[config.mk]
export PLATFORM = ihp-sg13g2
export DESIGN_NAME = alu_share_arbiter
export DESIGN_NICKNAME = d
export VERILOG_FILES = /design/src/rtl/alu_share_arbiter.sv
export SDC_FILE = /design/constraint.sdc
export NUM_CORES = 1
export LEC_CHECK = 0
export BUFFER_PORTS_ARGS = -buffer_cell sg13g2_buf_2
export CORE_AREA = 18 18 90 146
export CTS_CLUSTER_SIZE = 7
export DETAILED_ROUTE_END_ITERATION = 8
export DIE_AREA = 0 0 108 164
export GPL_TIMING_DRIVEN = 0
export PLACE_DENSITY = 0.69
export SYNTH_ARGS = -nofsm -noshare
export SYNTH_HDL_FRONTEND = slang
export SYNTH_SLANG_ARGS = --single-unit
[constraint.sdc]
create_clock -name clk -period 1.2 [get_ports clk]
set_input_delay 0.18 -clock clk [delete_from_list [all_inputs] [get_ports clk]]
set_output_delay 0.18 -clock clk [all_outputs]
set_load 0.05 [all_outputs]
[src/rtl/alu_share_arbiter.sv]
`default_nettype none
// +--------------------------------------------------------------------------+
// | Module   : alu_share_arbiter                                             |
// | Purpose  : Round-robin arbiter/sequencer that shares one combinational   |
// |            4-bit ALU among NUM_REQ requesters. A granted {op,a,b} is     |
// |            latched, driven to the ALU for one cycle, and the registered  |
// |            8-bit result and zero flag are returned over a valid/ready    |
// |            handshake tagged with the owning requester id.                |
// | Revision : 1.0 - initial release                                         |
// +--------------------------------------------------------------------------+
// | Ports                                                                    |
// |   clk, reset              clock; synchronous active-high reset           |
// |   req_valid/op/a/b        per-requester request, 4-bit fields packed     |
// |                           with requester i at [4i+3:4i]                  |
// |   req_ready               one-hot grant, only ever high in IDLE          |
// |   alu_control/in1/in2     drive to the shared ALU (zero outside EXEC)    |
// |   alu_result, alu_zero    combinational ALU outputs                      |
// |   rsp_valid/ready         response handshake                             |
// |   rsp_data/zero/id        registered result, zero flag, owner id         |
// |   busy                    high whenever the sequencer is not IDLE        |
// |   timeout_err             one-cycle pulse when a response is dropped     |
// | Configuration                                                            |
// |   ALU_ARB_RSP_TIMEOUT_EN  defined: responses left unaccepted for         |
// |                           TIMEOUT_CYCLES RESP cycles are dropped.        |
// |                           undefined: RESP waits forever, timeout_err=0.  |
// +--------------------------------------------------------------------------+
module alu_share_arbiter #(
  parameter int NUM_REQ        = 4,
  parameter int ID_W           = 2,
  parameter int TIMEOUT_CYCLES = 15
) (
  input  logic                 clk,
  input  logic                 reset,
  input  logic [NUM_REQ-1:0]   req_valid,
  input  logic [4*NUM_REQ-1:0] req_op,
  input  logic [4*NUM_REQ-1:0] req_a,
  input  logic [4*NUM_REQ-1:0] req_b,
  output logic [NUM_REQ-1:0]   req_ready,
  output logic [3:0]           alu_control,
  output logic [3:0]           alu_in1,
  output logic [3:0]           alu_in2,
  input  logic [7:0]           alu_result,
  input  logic                 alu_zero,
  output logic                 rsp_valid,
  input  logic                 rsp_ready,
  output logic [7:0]           rsp_data,
  output logic                 rsp_zero,
  output logic [ID_W-1:0]      rsp_id,
  output logic                 busy,
  output logic                 timeout_err
);

  if (NUM_REQ < 2 || NUM_REQ > 8) begin : g_bad_num_req
    $error("NUM_REQ must be in 2..8");
  end
  if (ID_W != $clog2(NUM_REQ)) begin : g_bad_id_w
    $error("ID_W must equal clog2(NUM_REQ)");
  end
  if (TIMEOUT_CYCLES < 1 || TIMEOUT_CYCLES > 255) begin : g_bad_timeout
    $error("TIMEOUT_CYCLES must be in 1..255");
  end

  localparam logic [ID_W:0]   c_num_req = (ID_W+1)'(NUM_REQ);
  localparam logic [ID_W-1:0] c_last_id = ID_W'(NUM_REQ - 1);

  typedef enum logic [1:0] {
    ST_IDLE = 2'd0,
    ST_EXEC = 2'd1,
    ST_RESP = 2'd2
  } state_t;

  state_t          r_state;
  state_t          w_state_nxt;
  logic [ID_W-1:0] r_rr_ptr;
  logic [ID_W-1:0] r_id;
  logic [3:0]      r_op;
  logic [3:0]      r_a;
  logic [3:0]      r_b;
  logic [7:0]      r_data;
  logic            r_zero;

  logic [2*NUM_REQ-1:0] w_dbl;
  logic                 w_any;
  logic [ID_W:0]        w_off;
  logic [ID_W:0]        w_sum;
  logic [ID_W-1:0]      w_winner;
  logic [3:0]           w_sel_op;
  logic [3:0]           w_sel_a;
  logic [3:0]           w_sel_b;
  logic                 w_grant;
  logic                 w_release;
  logic                 w_to_hit;
  logic [ID_W-1:0]      w_id_inc;

  // Rotate the request vector so that bit 0 is the requester at rr_ptr; the
  // lowest set bit of the rotated vector is then the round-robin winner.
  always_comb begin
    w_dbl = {req_valid, req_valid} >> r_rr_ptr;
    w_any = |req_valid;
    w_off = '0;
    for (int i = NUM_REQ - 1; i >= 0; i--) begin
      if (w_dbl[i]) begin
        w_off = i[ID_W:0];
      end
    end
    w_sum    = {1'b0, r_rr_ptr} + w_off;
    w_winner = (w_sum >= c_num_req) ? ID_W'(w_sum - c_num_req) : w_sum[ID_W-1:0];
  end

  always_comb begin
    w_sel_op  = '0;
    w_sel_a   = '0;
    w_sel_b   = '0;
    req_ready = '0;
    for (int i = 0; i < NUM_REQ; i++) begin
      if (w_winner == i[ID_W-1:0]) begin
        w_sel_op     = req_op[4*i +: 4];
        w_sel_a      = req_a[4*i +: 4];
        w_sel_b      = req_b[4*i +: 4];
        req_ready[i] = w_grant;
      end
    end
  end

  assign w_grant  = !reset && (r_state == ST_IDLE) && w_any;
  assign w_id_inc = (r_id == c_last_id) ? '0 : r_id + 1'b1;

  // Next-state logic; a response leaves RESP either by accept or by drop.
  always_comb begin
    w_state_nxt = r_state;
    w_release   = 1'b0;
    case (r_state)
      ST_IDLE: if (w_any) w_state_nxt = ST_EXEC;
      ST_EXEC: w_state_nxt = ST_RESP;
      ST_RESP: begin
        if (rsp_ready || w_to_hit) begin
          w_state_nxt = ST_IDLE;
          w_release   = 1'b1;
        end
      end
      default: w_state_nxt = ST_IDLE;
    endcase
  end

  always_ff @(posedge clk) begin
    if (reset) begin
      r_state  <= ST_IDLE;
      r_rr_ptr <= '0;
      r_id     <= '0;
      r_op     <= '0;
      r_a      <= '0;
      r_b      <= '0;
      r_data   <= '0;
      r_zero   <= 1'b0;
    end else begin
      r_state <= w_state_nxt;
      if (r_state == ST_IDLE && w_any) begin
        r_id <= w_winner;
        r_op <= w_sel_op;
        r_a  <= w_sel_a;
        r_b  <= w_sel_b;
      end
      if (r_state == ST_EXEC) begin
        r_data <= alu_result;
        r_zero <= alu_zero;
      end
      if (w_release) begin
        r_rr_ptr <= w_id_inc;
      end
    end
  end

`ifdef ALU_ARB_RSP_TIMEOUT_EN
  localparam logic [7:0] c_to_last = 8'(TIMEOUT_CYCLES - 1);

  logic [7:0] r_wait;
  logic       r_timeout_err;

  // Counter sits at zero outside RESP, so it is clear on every RESP entry.
  always_ff @(posedge clk) begin
    if (reset) begin
      r_wait        <= '0;
      r_timeout_err <= 1'b0;
    end else begin
      r_timeout_err <= (r_state == ST_RESP) && !rsp_ready && w_to_hit;
      if (r_state != ST_RESP) begin
        r_wait <= '0;
      end else if (!rsp_ready) begin
        r_wait <= r_wait + 8'd1;
      end
    end
  end

  assign w_to_hit    = (r_wait == c_to_last);
  assign timeout_err = r_timeout_err;
`else
  assign w_to_hit    = 1'b0;
  assign timeout_err = 1'b0;
`endif

  // Combinational outputs are forced low while reset is asserted so that the
  // block is silent for the whole reset window, not only after the first edge.
  assign alu_control = (!reset && r_state == ST_EXEC) ? r_op : 4'd0;
  assign alu_in1     = (!reset && r_state == ST_EXEC) ? r_a  : 4'd0;
  assign alu_in2     = (!reset && r_state == ST_EXEC) ? r_b  : 4'd0;
  assign rsp_valid   = !reset && (r_state == ST_RESP);
  assign busy        = !reset && (r_state != ST_IDLE);
  assign rsp_data    = r_data;
  assign rsp_zero    = r_zero;
  assign rsp_id      = r_id;

endmodule
`default_nettype wire

==> run_results.csv <==
group,metric,value,unit
run_status,status,"finished, violations left",
run_status,violations,"negative setup slack",
worst_setup_path,timing_worst_setup_path_type,"flip-flop to primary output",
cells_and_area,finish.net_count,494,
die,ioPinCount,94,
synth,yosys.area.top_type,"dfrbpq_1",
clocking,cts-buffers-inserted,5,
global_route,gr-total-overflow,0,
flow_run,drv_cap,0,
sta,rsz0062_at_grt,"true",
sta,finClkSkew,0.00206,ns
clocking,worstSkewPairLatency,0.19,ns
global_route,grt_usage,0.0810,
detailed_routing,drtIter0Drc,226,
detailed_routing,drtAntennaViolNets,0,
clocking,cts_tree,"done",
sta,final_hold_viol_count,0,
placed_design,place.gp.congestion,0.530,
power_and_ir_drop,seqPwrFrac,0.551,
sta,worst-slew-pin-transition,0.225,ns
cells_and_area,syn2layout_area_growth,58.1,%
power_and_ir_drop,sw_frac_of_total,0.252,
synth,synthFlopType,"dfrbpq_1",
synth,synth_common_cells,"38 x a221oi_1, 27 x dfrbpq_1, 25 x inv_1, 25 x nand2_1, 17 x nand2b_1",
sta,min_period_over_period,1.19,
die,die_y,164,um
cells_and_area,drive_gt1_frac,0.373,
cells_and_area,num_antenna_cells,0,
sta,period_needed,1.43,ns
worst_setup_path,crit_required,1.02,ns
die,coreArea,0.00892,mm^2
sta,fmax,698,MHz
clocking,postCtsHoldBufs,0,
worst_hold_path,hp-class,"primary input to flip-flop",
global_route,grt_max_degree,9,
synth,yosysSeqAreaShare,0.380,
synth,synthDistinctLibCells,27,
detailed_routing,totalWireLength,10700,um
worst_setup_path,path_max_fanout,4,
worst_setup_path,startpoint_type,"flip-flop",
cells_and_area,multi_input_area,0.00180,mm^2
placed_design,dpl.cell_count,388,
die,num_rows,33,
worst_setup_path,endpoint_kind,"primary output",
sta,drv_fanout,0,
worst_setup_path,slowest_delay,0.20,ns
power_and_ir_drop,power_switching,620,uW
worst_setup_path,cp_top_family,"buffers and inverters",
worst_setup_path,arrival,1.25,ns
clocking,cts_max_path_buffers,2,
synth,ys_top_cells_by_area,"dfrbpq_1 38%, a221oi_1 16%, nand2_1 5.2%, nand2b_1 4.4%, inv_1 3.9%",
sta,finalSetupViolCount,25,
placed_design,dp.final_hpwl,8730,um
worst_setup_path,cp_num_buf_inv,5,
cells_and_area,fin_util,0.616,
sta,slew_violations,0,
detailed_routing,vias,2415,
cells_and_area,ff_latch_area,0.00133,mm^2
worst_setup_path,critPathSlowestCell,"dfrbpq_2",
detailed_routing,firstDrtPassIters,4,
clocking,cts_sinks,27,
die,dieArea,0.0177,mm^2
die,die_w,108,um
power_and_ir_drop,ir_drop,7.85,mV
global_route,antenna_found_initial,0,
die,start_util,0.390,
detailed_routing,wl_per_cell,25.0,um
clocking,cts_max_level,2,
sta,finalWorstSetupSlack,-0.232,ns
synth,syn_avg_cell_area,14.0,um^2
synth,synth.top_cell.area_share,0.380,
worst_setup_path,crit_top_cell,"buf_8",
detailed_routing,viasPerCell,5.63,
clocking,ctsRootBufferMaster,"buf_4",
synth,syn_area,0.00348,mm^2
die,nWellTaps,0,
global_route,grt_pass1_wl,15600,um
power_and_ir_drop,leakagePower,252,nW
cells_and_area,final_cells,429,
power_and_ir_drop,combPwrFrac,0.309,
synth,synth_cells,249,
synth,synthMostInstantiatedCell,"a221oi_1",
synth,yosys_warnings,1,
power_and_ir_drop,p_int,1.84,mW
global_route,first_global_vias,2280,
placed_design,port_buffers,90,
synth,synth_seq_cells,27,
worst_setup_path,cp_cell_sequence,"buf_8 -> nand2b_2 -> a221oi_1 -> o21ai_1 -> buf_2 -> buf_8 -> buf_16 -> and2_1 -> buf_8",
power_and_ir_drop,cellPowerDensity,447,mW/mm^2
sta,max_slew_margin,0.910,
power_and_ir_drop,p_clk_frac,0.140,
cells_and_area,nFillCells,506,
detailed_routing,drc_errors,0,
clocking,path_clk_slew,0.05,ns
[tightest hold or removal path, stage by stage]
cell and delay (ns):
buf_2 0.06, nand2_1 0.03, a21oi_1 0.05
[state kept, by name, indices dropped and copies added (netlist names)]
| name | count |
|---|---|
| r_op | 4 |
| rsp_id | 2 |
| r_a | 4 |
| r_b | 4 |
| rsp_zero | 1 |
| r_rr_ptr | 2 |
| rsp_data | 8 |
| r_state | 2 |
[repair_timing]
item | CTS | global route
pin swaps | 26 | 17
endpoints found under the setup margin | 28 | 31
setup buffers | 31 | 7
resized for setup | 71 | 21
[layer usage]
| metal | up-vias | part of all wire | GRT usage | wire length [um] |
|---|---|---|---|---|
| Metal3 | 92 | 0.34 | 0.0944 | 3660 |
| Metal2 | 1086 | 0.60 | 0.254 | 6460 |
| Metal4 | 0 | 0.058 | 0.00168 | 622 |
| Metal1 | 1237 | - | - | - |
| Metal5 | - | 0 | 0 | 0 |
[cells by family after synthesis]
kind of cell              count (synthesis)  synth area share
xor gates and xnor gates                  1           0.00417
AOI/OAI and AO/OA                        64             0.231
other                                     2           0.00417
DFF                                      27             0.380
and+or+nand+nor                         106             0.260
buffers and inverters                    49             0.121
[area by class of cell]
| type | instances | area share |
|---|---|---|
| multi-input cells | 171 | 0.328 |
| clock buffers | 5 | 0.0132 |
| clock inverters | 1 | 0.000990 |
| tie cells | 28 | 0.0370 |
| flip-flops and latches | 27 | 0.241 |
| repair buffers | 150 | 0.306 |
| plain buffers | 22 | 0.0492 |
| inverters | 25 | 0.0248 |
[placed cells by master, fill, tap and decap left out, drive strengths merged, types with 9 or more instances in the layout]
cell / count
nor2b: 13
nand2: 25
nand2b: 17
nor3: 12
a221oi: 38
nor2: 14
nand3: 15
dfrbpq: 27
buf: 177
tiehi: 27
inv: 26
o21ai: 9
a21oi: 14
[final timing paths]
kind	slack (ns)	from	end	depth (start not counted)
max	-0.23	r_rr_ptr[0]$_SDFFE_PP0P_	req_ready[3]	9
min	0.15	alu_result[2]	rsp_data[2]$_SDFFE_PP0P_	3
max reg2reg	-0.21	r_rr_ptr[0]$_SDFFE_PP0P_	r_b[2]$_SDFFE_PP0P_	10
min reg2reg	0.30	rsp_data[4]$_SDFFE_PP0P_	rsp_data[4]$_SDFFE_PP0P_	2
[power groups by stage]
stage | Combinational (mW) | Clock, mW | Sequential, mW
floorplan | 0.347 | 0 | 1.41
global placement | 0.566 | 0 | 1.37
detailed placement | 0.610 | 0 | 1.37
CTS | 0.725 | 0.356 | 1.35
global route | 0.821 | 0.398 | 1.36
finish | 0.760 | 0.343 | 1.35
[stage by stage]
stage / worst slack (ns) / hold slack (ns) / total power [mW] / area [um^2] / TNS, ns
after floorplan: 0.00245 / 0.286 / 1.75 / 3670 / 0
after global placement: -0.223 / 0.285 / 1.93 / 4480 / -1.61
after detailed placement: -0.501 / 0.292 / 1.98 / 4650 / -6.47
after CTS: -0.234 / 0.143 / 2.43 / 5360 / -3.06
after global routing: -0.329 / 0.135 / 2.58 / 5500 / -5.34
final: -0.232 / 0.151 / 2.46 / 5500 / -3.10
(Power assumes the default switching activity.)
